==> config.mk <==
export PLATFORM = ihp-sg13g2
export DESIGN_NAME = hazard_fwd_ctrl
export DESIGN_NICKNAME = d
export VERILOG_FILES = /design/src/rtl/hazard_fwd_ctrl_pkg.sv /design/src/rtl/hazard_fwd_ctrl_md_busy_cnt.sv /design/src/rtl/hazard_fwd_ctrl.sv
export SDC_FILE = /design/constraint.sdc
export NUM_CORES = 1
export LEC_CHECK = 0
export BUFFER_PORTS_ARGS = -buffer_cell sg13g2_buf_1
export CAP_MARGIN = 20
export CORE_MARGIN = 25
export CORE_UTILIZATION = 45
export CTS_BUF_LIST = sg13g2_buf_16
export CTS_CLUSTER_SIZE = 6
export DETAILED_ROUTE_END_ITERATION = 8
export PLACE_DENSITY = 0.8
export SYNTH_ARGS = -nofsm -noshare
export SYNTH_HDL_FRONTEND = slang
export SYNTH_SLANG_ARGS = --single-unit
==> constraint.sdc <==
create_clock -name clk -period 2.45 [get_ports clk]
set_input_delay 0.49 -clock clk [delete_from_list [all_inputs] [get_ports clk]]
set_output_delay 0.49 -clock clk [all_outputs]
set_load 0.05 [all_outputs]
==> src/rtl/hazard_fwd_ctrl_pkg.sv <==
// Shared pipeline encodings for result kinds, forwarding selects and Tuse,
// plus the compare helpers used by the hazard/forwarding controller.
package hazard_fwd_ctrl_pkg;

  typedef enum logic [1:0] {
    RES_ALU = 2'd0,
    RES_DM  = 2'd1,
    RES_PC  = 2'd2
  } res_e;

  localparam logic [1:0] TUSE_NEVER = 2'd3;

  // D and E stage forwarding selects share one numeric encoding.
  localparam logic [3:0] FWD_NONE  = 4'd0;
  localparam logic [3:0] FWD_M_ALU = 4'd1;
  localparam logic [3:0] FWD_M_PC  = 4'd2;
  localparam logic [3:0] FWD_W_ALU = 4'd3;
  localparam logic [3:0] FWD_W_DM  = 4'd4;
  localparam logic [3:0] FWD_W_PC  = 4'd5;

  localparam logic [3:0] M_D_ALU = FWD_M_ALU;
  localparam logic [3:0] M_D_PC  = FWD_M_PC;
  localparam logic [3:0] W_D_ALU = FWD_W_ALU;
  localparam logic [3:0] W_D_DM  = FWD_W_DM;
  localparam logic [3:0] W_D_PC  = FWD_W_PC;

  localparam logic [3:0] M_E_ALU = FWD_M_ALU;
  localparam logic [3:0] M_E_PC  = FWD_M_PC;
  localparam logic [3:0] W_E_ALU = FWD_W_ALU;
  localparam logic [3:0] W_E_DM  = FWD_W_DM;
  localparam logic [3:0] W_E_PC  = FWD_W_PC;

  localparam logic [3:0] W_M_ALU = 4'd1;
  localparam logic [3:0] W_M_DM  = 4'd2;
  localparam logic [3:0] W_M_PC  = 4'd3;

  // Select for a D- or E-stage source: M has priority over W, and M is only
  // usable once its result is ready (tnew == 0). Register 0 never matches.
  function automatic logic [3:0] fwd_sel_de(
    input logic [4:0] src,
    input logic [4:0] a3_m,
    input logic [1:0] tnew_m,
    input logic [1:0] res_m,
    input logic [4:0] a3_w,
    input logic [1:0] res_w
  );
    logic [3:0] sel;
    sel = FWD_NONE;
    if (src != 5'd0 && src == a3_m && tnew_m == 2'd0 &&
        (res_m == RES_ALU || res_m == RES_PC)) begin
      sel = (res_m == RES_PC) ? FWD_M_PC : FWD_M_ALU;
    end else if (src != 5'd0 && src == a3_w) begin
      case (res_w)
        RES_ALU: sel = FWD_W_ALU;
        RES_DM:  sel = FWD_W_DM;
        RES_PC:  sel = FWD_W_PC;
        default: sel = FWD_NONE;
      endcase
    end
    return sel;
  endfunction

  // Store-data select in M: only W can supply it.
  function automatic logic [3:0] fwd_sel_m(
    input logic [4:0] rt_m,
    input logic [4:0] a3_w,
    input logic [1:0] res_w
  );
    logic [3:0] sel;
    sel = FWD_NONE;
    if (rt_m != 5'd0 && rt_m == a3_w) begin
      case (res_w)
        RES_ALU: sel = W_M_ALU;
        RES_DM:  sel = W_M_DM;
        RES_PC:  sel = W_M_PC;
        default: sel = FWD_NONE;
      endcase
    end
    return sel;
  endfunction

  // A source hazards against a producer when it is needed before it is ready.
  function automatic logic data_hazard(
    input logic [4:0] src,
    input logic [1:0] tuse,
    input logic [4:0] a3,
    input logic [1:0] tnew
  );
    return (src != 5'd0) && (src == a3) && (tuse < tnew);
  endfunction

endpackage

==> src/rtl/hazard_fwd_ctrl_md_busy_cnt.sv <==
// Multiply/divide busy counter: loaded on a start in E, counts down to zero,
// and reports the HI/LO unit busy while non-zero.
module md_busy_cnt
  import hazard_fwd_ctrl_pkg::*;
#(
  parameter int MULT_CYC = 5,
  parameter int DIV_CYC  = 10
) (
  input  logic clk,
  input  logic rst_n,
  input  logic md_start_i,
  input  logic md_div_i,
  output logic md_busy_o
);

  localparam logic [3:0] CNT_MULT = 4'(MULT_CYC);
  localparam logic [3:0] CNT_DIV  = 4'(DIV_CYC);

  logic [3:0] cnt_q;
  logic [3:0] cnt_d;

  // NOTE: every signal written in always_comb gets a default first so that no
  // path leaves it unassigned and a latch is never inferred.
  always_comb begin
    cnt_d = cnt_q;
    if (md_start_i) begin
      cnt_d = md_div_i ? CNT_DIV : CNT_MULT;
    end else if (cnt_q != 4'd0) begin
      cnt_d = cnt_q - 4'd1;
    end
  end

  // NOTE: state registers use non-blocking assignments so all flops sample
  // their inputs from the same edge regardless of statement order.
  always_ff @(posedge clk or negedge rst_n) begin
    if (!rst_n) begin
      cnt_q <= 4'd0;
    end else begin
      cnt_q <= cnt_d;
    end
  end

  assign md_busy_o = (cnt_q != 4'd0);

endmodule

==> src/rtl/hazard_fwd_ctrl.sv <==
// Central hazard controller for the 5-stage pipeline: Tuse/Tnew stall
// detection, forwarding mux selects and the mult/div busy tracker.
module hazard_fwd_ctrl
  import hazard_fwd_ctrl_pkg::*;
#(
  parameter int MULT_CYC = 5,
  parameter int DIV_CYC  = 10
) (
  input  logic       clk,
  input  logic       rst_n,
  input  logic [4:0] rs_D,
  input  logic [4:0] rt_D,
  input  logic [1:0] tuse_rs_D,
  input  logic [1:0] tuse_rt_D,
  input  logic       md_D,
  input  logic [4:0] rs_E,
  input  logic [4:0] rt_E,
  input  logic [4:0] a3_E,
  input  logic [1:0] tnew_E,
  input  logic [1:0] res_E,
  input  logic       md_start_E,
  input  logic       md_div_E,
  input  logic [4:0] rt_M,
  input  logic [4:0] a3_M,
  input  logic [1:0] tnew_M,
  input  logic [1:0] res_M,
  input  logic [4:0] a3_W,
  input  logic [1:0] res_W,
  output logic [3:0] mfcmp1_sel,
  output logic [3:0] mfcmp2_sel,
  output logic [3:0] mfalua_sel,
  output logic [3:0] mfalub_sel,
  output logic [3:0] mfdm_sel,
  output logic       en_pc,
  output logic       en_fd,
  output logic       clr_de,
  output logic       md_busy
);

  logic stall_rs;
  logic stall_rt;
  logic stall_data;
  logic stall_md;
  logic stall;

  // res_E is not needed: nothing forwards out of E, and Tnew already
  // captures when its result becomes available.
  logic unused_res_e;
  assign unused_res_e = ^res_E;

  md_busy_cnt #(
    .MULT_CYC (MULT_CYC),
    .DIV_CYC  (DIV_CYC)
  ) u_md_busy_cnt (
    .clk        (clk),
    .rst_n      (rst_n),
    .md_start_i (md_start_E),
    .md_div_i   (md_div_E),
    .md_busy_o  (md_busy)
  );

  assign mfcmp1_sel = fwd_sel_de(rs_D, a3_M, tnew_M, res_M, a3_W, res_W);
  assign mfcmp2_sel = fwd_sel_de(rt_D, a3_M, tnew_M, res_M, a3_W, res_W);
  assign mfalua_sel = fwd_sel_de(rs_E, a3_M, tnew_M, res_M, a3_W, res_W);
  assign mfalub_sel = fwd_sel_de(rt_E, a3_M, tnew_M, res_M, a3_W, res_W);
  assign mfdm_sel   = fwd_sel_m(rt_M, a3_W, res_W);

  always_comb begin
    stall_rs   = data_hazard(rs_D, tuse_rs_D, a3_E, tnew_E) ||
                 data_hazard(rs_D, tuse_rs_D, a3_M, tnew_M);
    stall_rt   = data_hazard(rt_D, tuse_rt_D, a3_E, tnew_E) ||
                 data_hazard(rt_D, tuse_rt_D, a3_M, tnew_M);
    stall_data = stall_rs || stall_rt;
    // A start in E counts as busy already, before the counter loads.
    stall_md   = md_D && (md_busy || md_start_E);
    stall      = stall_data || stall_md;
  end

  assign en_pc  = ~stall;
  assign en_fd  = ~stall;
  assign clr_de = stall;

endmodule

After elaboration in Yosys (flattened, before gate mapping)
Index checks and enable logic that the tools add are counted.
Widths: inputs -> output; s select.
Storage, ports and cells
  bits of input ports: 59
  output and inout port bits: 24
  logic and storage cells: 76
  register bits after elaboration: 4
Operators by class
  multiplexer cells: 15
  eq/ne operators: 14
  add/subtract/negate cells: 1
  reduce and logical (&&, ||, !) cells: 40
  order comparisons: 4
  bitwise logic cells: 1
Operators by type and width (count)
  $eq 5x5->1: 11
  $mux 4: 9
  $reduce_bool 5->1: 5
  $logic_and 1x1->1: 24
  $pmux 3 s3: 1
  $lt 2x2->1: 4
  $logic_not 2->1: 3
  $logic_or 1x1->1: 6
  $mux 3: 2
  $pmux 2 s3: 1
  $eq 2x2->1 const B: 2
  $mux 2: 2
  $reduce_bool 4->1: 1
  $sub 4x1->4 const B: 1
  $eq 2x1->1 const B: 1
  $reduce_bool 2->1: 1
  $not 1->1: 1

Logic depth before layout (Yosys ltp)
Gate-level depths: netlist (run 1).
  depth after elaboration: 7
  mapped depth: 6
  gate-level depth less buffers: 5

Modules after synthesis
From an unflattened synthesis (run 1), not the netlist that was laid out.
Unflattened totals
  cell total of the unflattened synthesis: 176
  area total of the unflattened synthesis: 2077.5 um^2
By module, submodules not included
  hazard_fwd_ctrl: area each 1718.2 um^2, cells each 154, times used 1, sequential area each 0.0 um^2
  md_busy_cnt: area each 359.3 um^2, cells each 22, times used 1, sequential area each 196.0 um^2

Worst setup path after synthesis (run 1)
OpenSTA, ideal clock, no wires.
  kind: input -> output
  start point: input port rs_D[2]
  end point: output port en_pc
  path slack: 490 ps
  data required time: 1960 ps
  stages: 6
  path buffers: 1
  arrival: 1470 ps
  path through: nor4_1 > nand2b_1 > and3_1 > a22oi_1 > and4_1 > buf_1
Between the ends
  word-level cells in the longest chain between the ends: 7
  elaborated cells on any way between the ends: 11
  those cells by class: 2 x eq/ne; 1 x bitwise; 8 x reduce/logical
RTL lines
  start, declared: line hazard_fwd_ctrl.sv:11  | input logic [4:0] rs_D,
  $eq 5x5->1 or $reduce_bool 5->1 (tied branches): line hazard_fwd_ctrl_pkg.sv:89  | return (src != 5'd0) && (src == a3) && (tuse < tnew);
  $logic_and 1x1->1 (2 in series): line hazard_fwd_ctrl_pkg.sv:89
  $logic_or 1x1->1 (*): line hazard_fwd_ctrl.sv:69  | stall_rs = data_hazard(rs_D, tuse_rs_D, a3_E, tnew_E) ||
  $logic_or 1x1->1 (*): line hazard_fwd_ctrl.sv:73  | stall_data = stall_rs || stall_rt;
  $logic_or 1x1->1 (*): line hazard_fwd_ctrl.sv:76  | stall = stall_data || stall_md;
  $not 1->1 (*)
  end, declared: line hazard_fwd_ctrl.sv:34  | output logic en_pc,
Mark *: on every way between the ends. The rest lies on a longest branch, timed or not.

Worst setup path in the final report (run 1)
  start point: input port a3_M[1]
  end point: output port mfalub_sel[0]
Between the ends
  word-level cells in the longest chain between the ends: 5
RTL lines
  start, declared: line hazard_fwd_ctrl.sv:24  | input logic [4:0] a3_M,
  $eq 5x5->1: line hazard_fwd_ctrl_pkg.sv:49  | if (src != 5'd0 && src == a3_m && tnew_m == 2'd0 &&
  $logic_and 1x1->1 (3 in series): line hazard_fwd_ctrl_pkg.sv:49
  $mux 4: line hazard_fwd_ctrl_pkg.sv:49
  end, declared: line hazard_fwd_ctrl.sv:32  | output logic [3:0] mfalub_sel,
Every way passes these cells.

==> results of run 1 <==
==> power groups by stage <==
| stage | registers (W) | clock network [W] | logic [W] |
|---|---|---|---|
| after global routing | 0.000108 | 0.000220 | 0.000183 |
| after global placement | 0.000106 | 0 | 0.000161 |
| final | 0.000107 | 0.000216 | 0.000167 |
| after detailed placement | 0.000106 | 0 | 0.000164 |
| after floorplan | 0.000105 | 0 | 0.000112 |
| after CTS | 0.000107 | 0.000217 | 0.000166 |
==> worst max-delay path by stage <==
stage,start,slack [ns],end,cells past startpoint
2_1_floorplan,rs_D[2],0.49,en_pc,6
3_3_place_gp,a3_M[1],0.43,mfcmp2_sel[0],7
3_5_place_dp,a3_M[1],0.42,mfcmp2_sel[1],7
4_1_cts,a3_M[1],0.42,mfcmp2_sel[1],7
5_1_grt,a3_W[4],0.32,mfcmp1_sel[0],6
6_report,a3_M[1],0.43,mfalub_sel[0],7
==> worst min-delay path, cell delays in order (launching register included) <==
cell and delay [ns]:
sg13g2_dfrbpq_1 0.21, sg13g2_nand2b_1 0.12, sg13g2_o21ai_1 0.06
==> placed cells by master, fill, tap and decap left out, types with 2 or more instances in the layout <==
master,n
sg13g2_dfrbpq_1,4
sg13g2_and4_1,3
sg13g2_a22oi_1,4
sg13g2_inv_1,8
sg13g2_mux2_1,3
sg13g2_nor2b_1,2
sg13g2_xnor2_1,24
sg13g2_nor2_1,11
sg13g2_o21ai_1,12
sg13g2_nor3_2,2
sg13g2_nand3_1,6
sg13g2_and2_1,2
sg13g2_nand2b_1,8
sg13g2_nand4_1,7
sg13g2_nand2_1,8
sg13g2_tielo,6
sg13g2_nor4_1,9
sg13g2_buf_1,75
sg13g2_buf_16,3
sg13g2_xor2_1,31
sg13g2_nor3_1,9
sg13g2_a21oi_1,5
==> area by class of cell <==
cell class / count / area share [%]
inverter: 8 / 1.60
sequential: 4 / 7.21
timing repair buffer: 75 / 20.0
multi-input combinational: 151 / 64.5
clock buffer: 3 / 5.01
tie: 6 / 1.60
==> metal layers <==
layer / vias to the layer above / part of all wire, % / GRT usage (%)
Metal5: - / 0 / 0
Metal4: 0 / 3.7 / 0.134
Metal3: 49 / 42 / 9.00
Metal2: 587 / 55 / 16.9
Metal1: 739 / - / -
==> cell families (layout without fill, tap and decap cells) <==
group,Yosys count,in the layout,share of synthesized area [%]
simple gates,71,71,32.5
compound gates,22,22,9.93
xor+xnor,55,55,37.7
mux,3,3,2.57
flops,4,4,9.25
other cells,1,6,0.342
buf+inv,19,86,7.71
==> metrics by stage <==
step / setup WS, ns / total power (W) / util (%)
final: 0.429 / 0.000490 / 62.0
after global routing: 0.322 / 0.000511 / 62.0
after CTS: 0.423 / 0.000490 / 62.0
after detailed placement: 0.422 / 0.000270 / 58.9
after global placement: 0.433 / 0.000267 / 58.9
after floorplan: 0.490 / 0.000217 / -
==> impl_metrics.toml, run 1 <==
[global_routing]
globalRouteOverflowTotal = 0
first_global_vias = 1470
antenna_found_initial = 0
total_routing_resource_utilization_after_global_routing_pct = 6.27
grt_pass1_wl_um = 9650
grt_start_max_net_pins = 9

[placement]
port_buffer_cells = 74
routability_congestion = 0.547
area_after_dpl_mm2 = 0.00258
placed_cells = 244
hpwl_um = 5580

[sta]
final-setup-viol-count = 0
final_cycle_utilization_of_the_critical_path_pct = 82.5
min_period_ns = 2.02
grt_setup_unrepaired = "false"
finalHoldViolCount = 0
tightest_slew_ns = 0.230
drv_fanout = 0
finalMaxSlewViolations = 0
fin_worst_skew_ns = 0.000747
minimum_hold_slack_ns = 0.429
finalSetupTns_ns = 0
fmax_ghz = 0.495
worst_slew_margin_rel_pct = 90.8

[yosys]
synthesis.area_mm2 = 0.00212
yosys-top-cells-count = "sg13g2_xor2_1 (31), sg13g2_xnor2_1 (24), sg13g2_o21ai_1 (12), sg13g2_nor2_1 (11)"
post_synth_inst_count = 175
synth.distinct_cells = 28
synth_ff_type = "sg13g2_dfrbpq_1"
post_synth.cell_area_avg_um2 = 12.1
synth_area_leader_cell = "sg13g2_xor2_1"
synth_seq_cells = 4
post-synth-top-area-fraction_pct = 21.2
synth.most_common_cell = "sg13g2_xor2_1"
post_synth_main_area_contributors = "sg13g2_xor2_1 (21%), sg13g2_xnor2_1 (16%), sg13g2_dfrbpq_1 (9.2%)"
ys.warnings.count = 1
fraction_of_the_yosys_area_taken_by_sequential_cells_pct = 9.25

[floorplan]
ioPinCount = 83
fp.dieW_um = 119
die_height_um = 119
tap_cells = 0
initial_core_util_pct = 48.4
core.rowCount = 17
total_die_area_mm2 = 0.0141
core_area_mm2 = 0.00438

[setup_path]
reg2reg_depth = 5
critical_path.max_fanout = 4
cp.required_ns = 1.96
r2r_slack_ns = 1.46
rr_startpoint = "u_md_busy_cnt.cnt_q[1]"
critical_path.cell_chain = "buf_1 > xor2_1 > nor4_1 > and4_1 > nand2_1 > o21ai_1 > buf_1"
worstPathArrival_ns = 1.53
number_of_buffers_and_inverters_on_the_critical_path = 2
crit_path_top_delay_cell = "sg13g2_buf_1"
top_family_by_delay_on_critical_path = "simple AND/OR/NAND/NOR gates"
crit_path_frequent_cell = "sg13g2_buf_1"
worstSetupEndpointType = "output pin"
timing.rr.end = "u_md_busy_cnt.cnt_q[1]"
cp-start-kind = "primary input"
worstSetupPathType = "in2out"
max_stage_delay_ns = 0.24

[power_and_ir_drop]
leakage_nw = 114
comb_power_share_pct = 34.0
p_seq_share_pct = 21.9
powerDensity_mw_per_mm2 = 180
power.clock.fraction_pct = 44.1
net-switching-power_w = 0.000146
vdd_ir_drop_max_mv = 4.15
cell_internal_pwr_w = 0.000344
power.share.switching_pct = 29.7

[cts]
insertion_delay_ns = 0.12
cts.sinks = 4
cts_post_setup_buffers_inserted = 0
cts-buffers-inserted = 3
cts-resized-gates = 0
clock_tree_from_tritoncts = "built"
clockRootBuffer = "sg13g2_buf_16"
clk_transition_reported_paths_ns = 0.02
h-tree-depth = 1
max-clock-path-buffers = 2
hold_buffers = 0

[cells_and_area]
antenna-diode-count = 0
finish.cell_count_without_fillers = 247
design_area_final_mm2 = 0.00272
layout-drive-gt1-share_pct = 2.43
largest_register_ffs = 4
seq_area_um2 = 196
num-fill-cells = 267
multi_input_area_mm2 = 0.00175
design.final.nets = 308
reg.largest.list = "u_md_busy_cnt.cnt_q x4"
syn2layout_area_growth_pct = 28.2
registers.top_by_ff_count = "u_md_busy_cnt.cnt_q"

[hold_path]
worst_hold_startpoint = "u_md_busy_cnt.cnt_q[0]"
hold_path_depth = 2
min_to = "u_md_busy_cnt.cnt_q[0]"
hp_class = "reg2reg"

[outcome]
outcome = "completed"

[route]
wl_metal3_um = 2710
routed_wl_um = 6500
route.detailed.wl_per_inst_um = 26.3
detail_route.iter0.violations = 67
routed_via_density = 5.57
drcViolationCount = 0
drt-metal2-wl_um = 3550
routed-wl-metal4_um = 243
detailed_routing_iteration_count_for_the_pre_antenna_repair_pass = 4
vias = 1375
route.antenna.remaining_nets = 0

[run]
max_cap_viol_count = 0
(Power assumes the default switching activity.)
==> run 2: changes to the inputs <==
- clock period: 2.45 -> 1.9 ns (I/O delays scaled with it)
==> impl_metrics.toml, run 2 (synthesized netlist as in run 1, its figures left out) <==
[setup_path]
top_family_by_delay_on_critical_path = "simple AND/OR/NAND/NOR gates"
worstSetupPathType = "in2out"
crit_path_top_delay_cell = "sg13g2_buf_1"
worstSetupEndpointType = "output pin"
crit_path_frequent_cell = "sg13g2_buf_1"
cp.required_ns = 1.52
cp-start-kind = "primary input"
critical_path.cell_chain = "buf_1 > nor4_1 > nand2b_1 > and3_1 > a22oi_1 > and4_1 > buf_1"
worstPathArrival_ns = 1.39
critical_path.max_fanout = 4
reg2reg_depth = 5
timing.rr.end = "u_md_busy_cnt.cnt_q[1]"
number_of_buffers_and_inverters_on_the_critical_path = 2
r2r_slack_ns = 0.93
max_stage_delay_ns = 0.21
rr_startpoint = "u_md_busy_cnt.cnt_q[1]"

[power_and_ir_drop]
p_seq_share_pct = 21.8
comb_power_share_pct = 34.6
leakage_nw = 114
power.share.switching_pct = 29.4
powerDensity_mw_per_mm2 = 230
vdd_ir_drop_max_mv = 7.26
net-switching-power_w = 0.000186
power.clock.fraction_pct = 43.6
cell_internal_pwr_w = 0.000445

[cts]
cts-resized-gates = 0
h-tree-depth = 1
clock_tree_from_tritoncts = "built"
clockRootBuffer = "sg13g2_buf_16"
max-clock-path-buffers = 2
cts_post_setup_buffers_inserted = 0
hold_buffers = 0
insertion_delay_ns = 0.12
cts.sinks = 4
cts-buffers-inserted = 3
clk_transition_reported_paths_ns = 0.02

[sta]
finalSetupTns_ns = 0
finalMaxSlewViolations = 0
tightest_slew_ns = 0.227
grt_setup_unrepaired = "false"
min_period_ns = 1.77
final-setup-viol-count = 0
final_cycle_utilization_of_the_critical_path_pct = 93.4
drv_fanout = 0
fin_worst_skew_ns = 0.000673
worst_slew_margin_rel_pct = 90.9
fmax_ghz = 0.564
finalHoldViolCount = 0

[floorplan]
core_area_mm2 = 0.00438
ioPinCount = 83
fp.dieW_um = 119
initial_core_util_pct = 48.4
die_height_um = 119
total_die_area_mm2 = 0.0141
core.rowCount = 17
tap_cells = 0

[global_routing]
grt_pass1_wl_um = 9710
grt_start_max_net_pins = 9
total_routing_resource_utilization_after_global_routing_pct = 6.25
globalRouteOverflowTotal = 0
first_global_vias = 1470
antenna_found_initial = 0

[run]
max_cap_viol_count = 0

[route]
routed-wl-metal4_um = 81
vias = 1396
routed_via_density = 5.61
drt-metal2-wl_um = 3790
drcViolationCount = 0
detail_route.iter0.violations = 52
wl_metal3_um = 2770
route.antenna.remaining_nets = 0
detailed_routing_iteration_count_for_the_pre_antenna_repair_pass = 4
route.detailed.wl_per_inst_um = 26.6
routed_wl_um = 6630

[placement]
routability_congestion = 0.548
placed_cells = 246
hpwl_um = 5670
area_after_dpl_mm2 = 0.00259
port_buffer_cells = 74

[cells_and_area]
final_cell_mix = "sg13g2_buf_1 (72), sg13g2_xor2_1 (31), sg13g2_xnor2_1 (24)"
syn2layout_area_growth_pct = 29.3
finish.cell_count_without_fillers = 249
reg.largest.list = "u_md_busy_cnt.cnt_q x4"
largest_register_ffs = 4
num-fill-cells = 260
registers.top_by_ff_count = "u_md_busy_cnt.cnt_q"
seq_area_um2 = 196
layout-drive-gt1-share_pct = 4.42
antenna-diode-count = 0
most_frequent_standard_cell_in_the_layout_excluding_fill_and_tap_cells = "sg13g2_buf_1"
fin_util_pct = 62.6
multi_input_area_mm2 = 0.00175
design_area_final_mm2 = 0.00274
design.final.nets = 310

[hold_path]
min_to = "u_md_busy_cnt.cnt_q[0]"
hold_path_depth = 2
hp_class = "reg2reg"
worst_hold_startpoint = "u_md_busy_cnt.cnt_q[0]"

[outcome]
outcome = "completed"
run 2: changes by cell type in the layout (fill, tap and decap cells not counted):
| cell | change |
|---|---|
| sg13g2_buf_2 | +5 |
| sg13g2_buf_1 | -3 |
run 2: power by group through the flow:
stage | registers (W) | clock network [W] | logic (W)
3_5_place_dp | 0.000137 | 0 | 0.000213
5_1_grt | 0.000138 | 0.000281 | 0.000238
3_3_place_gp | 0.000136 | 0 | 0.000209
2_1_floorplan | 0.000135 | 0 | 0.000145
6_report | 0.000138 | 0.000275 | 0.000218
4_1_cts | 0.000137 | 0.000276 | 0.000217
run 2: worst min-delay path: cells and delay by family (launching register included):
family             cells  cell delay [ns]
AOI/OAI and AO/OA      1             0.06
DFF                    1             0.20
and+or+nand+nor        1             0.11
run 2: per-stage QoR:
stage	power [W]	setup slack (ns)	hold slack, ns
finish	0.000630	0.126	0.406
global route	0.000658	0.00816	0.435
CTS	0.000630	0.0744	0.414
detailed placement	0.000350	0.0724	0.377
global placement	0.000345	0.107	0.366
floorplan	0.000280	0.125	0.344
run 2: worst max path at each step:
stage | start | endpoint | slack, ns | cells after the start
after floorplan | u_md_busy_cnt.cnt_q[1] | en_pc | 0.13 | 5
after global placement | a3_M[1] | mfcmp2_sel[0] | 0.11 | 7
after detailed placement | a3_M[1] | mfcmp2_sel[1] | 0.07 | 7
after CTS | a3_M[1] | mfcmp2_sel[1] | 0.07 | 7
after global routing | a3_W[2] | mfalua_sel[1] | 0.008 | 7
final | rs_D[2] | en_pc | 0.13 | 7
run 2: area by class of cell:
type	instances	share of cell area [%]
multi-input combinational	151	64.0
timing repair buffer	77	20.7
sequential	4	7.15
clock buffer	3	4.97
inverter	8	1.59
tie	6	1.59
run 2: layer usage:
layer   global-route usage [%]  part of all wire [%]  vias to the layer above
Metal2                    16.9                    57                      627
Metal4                       0                   1.2                        0
Metal5                       0                     0                        -
Metal3                    9.08                    42                       22
Metal1                       -                     -                      747
==> run 3: changes to the inputs <==
- CORE_UTILIZATION: 45 -> 40
- PLACE_DENSITY: 0.8 -> 0.72
==> impl_metrics.toml, run 3 (synthesized netlist as in run 1, its figures left out) <==
[outcome]
outcome = "completed"

[cells_and_area]
design_area_final_mm2 = 0.00274
most_frequent_standard_cell_in_the_layout_excluding_fill_and_tap_cells = "sg13g2_buf_1"
layout-drive-gt1-share_pct = 4.82
registers.top_by_ff_count = "u_md_busy_cnt.cnt_q"
finish.cell_count_without_fillers = 249
seq_area_um2 = 196
multi_input_area_mm2 = 0.00175
largest_register_ffs = 4
fin_util_pct = 56.0
antenna-diode-count = 0
final_cell_mix = "sg13g2_buf_1 (71), sg13g2_xor2_1 (31), sg13g2_xnor2_1 (24)"
syn2layout_area_growth_pct = 29.4
design.final.nets = 310
num-fill-cells = 293
reg.largest.list = "u_md_busy_cnt.cnt_q x4"

[cts]
clk_transition_reported_paths_ns = 0.02
hold_buffers = 0
h-tree-depth = 1
cts_post_setup_buffers_inserted = 0
insertion_delay_ns = 0.11
clockRootBuffer = "sg13g2_buf_16"
cts-resized-gates = 0
clock_tree_from_tritoncts = "built"
cts-buffers-inserted = 3
cts.sinks = 4
max-clock-path-buffers = 2

[floorplan]
die_height_um = 123
fp.dieW_um = 123
initial_core_util_pct = 43.3
core_area_mm2 = 0.00490
total_die_area_mm2 = 0.0151
ioPinCount = 83
tap_cells = 0
core.rowCount = 18

[route]
route.antenna.remaining_nets = 0
drcViolationCount = 0
routed_wl_um = 6400
detail_route.iter0.violations = 46
detailed_routing_iteration_count_for_the_pre_antenna_repair_pass = 4
routed_via_density = 5.36
route.detailed.wl_per_inst_um = 25.7
vias = 1335

[sta]
finalHoldViolCount = 0
worst_slew_margin_rel_pct = 90.8
finalSetupTns_ns = 0
final_cycle_utilization_of_the_critical_path_pct = 94.8
tightest_slew_ns = 0.230
fin_worst_skew_ns = 0.000102
finalMaxSlewViolations = 0
grt_setup_unrepaired = "false"
final-setup-viol-count = 0
fmax_ghz = 0.555
drv_fanout = 0
min_period_ns = 1.80

[setup_path]
worstSetupEndpointType = "output pin"
critical_path.max_fanout = 4
cp.required_ns = 1.52
cp-start-kind = "primary input"
worstSetupPathType = "in2out"
worstPathArrival_ns = 1.42

[power_and_ir_drop]
leakage_nw = 146
vdd_ir_drop_max_mv = 4.59
post-layout-total-power_w = 0.000620
powerDensity_mw_per_mm2 = 226

[global_routing]
first_global_vias = 1465
grt_start_max_net_pins = 9
antenna_found_initial = 0
grt_pass1_wl_um = 9840
total_routing_resource_utilization_after_global_routing_pct = 5.70
globalRouteOverflowTotal = 0

[placement]
hpwl_um = 5690
routability_congestion = 0.522
placed_cells = 246
area_after_dpl_mm2 = 0.00259
port_buffer_cells = 74

[run]
max_cap_viol_count = 0

[hold_path]
hp_class = "reg2reg"
==> run 3: cell count changes in the layout (fill, tap and decap cells not counted) <==
cell / before / now
sg13g2_buf_2: 5 / 6
sg13g2_buf_1: 72 / 71
==> run 3: report_power, final <==
part           total [W]  switching, W  internal [W]
combinational   0.000215      0.000128     0.0000867
clock           0.000268     0.0000390      0.000229
sequential      0.000138    0.00000854      0.000129
==> run 3: path summary, 6_finish.rpt <==
kind                                         from                     end  slack, ns  depth (start not counted)
max                                       rs_D[2]                   en_fd        0.1                          7
min                        u_md_busy_cnt.cnt_q[3]  u_md_busy_cnt.cnt_q[3]       0.40                          3
max reg2reg                u_md_busy_cnt.cnt_q[1]  u_md_busy_cnt.cnt_q[1]       0.97                          5
min reg2reg                u_md_busy_cnt.cnt_q[3]  u_md_busy_cnt.cnt_q[3]       0.40                          3
max in group asynchronous                   rst_n  u_md_busy_cnt.cnt_q[1]       1.38                          1
min in group asynchronous                   rst_n  u_md_busy_cnt.cnt_q[3]       0.50                          1
==> run 3: final cells by class <==
type                    count  area share [%]
multi-input cells         151            63.9
repair buffers             77            20.8
flip-flops and latches      4            7.15
clock buffers               3            4.96
inverters                   8            1.59
tie cells                   6            1.59
==> run 3: critical path, cell delays in order <==
cell	delay (ns)
sg13g2_buf_1	0.11
sg13g2_nor4_1	0.17
sg13g2_nand2b_1	0.12
sg13g2_and3_1	0.12
sg13g2_a22oi_1	0.12
sg13g2_and4_1	0.18
sg13g2_buf_1	0.22
==> run 3: stage by stage <==
stage / hold slack, ns / worst slack (ns)
after CTS: 0.398 / 0.0898
after global routing: 0.426 / 0.00235
after detailed placement: 0.385 / 0.0933
final: 0.401 / 0.0992
after floorplan: 0.344 / 0.125
after global placement: 0.370 / 0.105
==> run 3: metal layers <==
layer / routed length, µm / up-vias / GRT usage [%]
Metal5: 0 / - / 0
Metal4: 33 / 0 / 0
Metal3: 2770 / 10 / 8.82
Metal2: 3590 / 584 / 14.6
Metal1: - / 741 / -
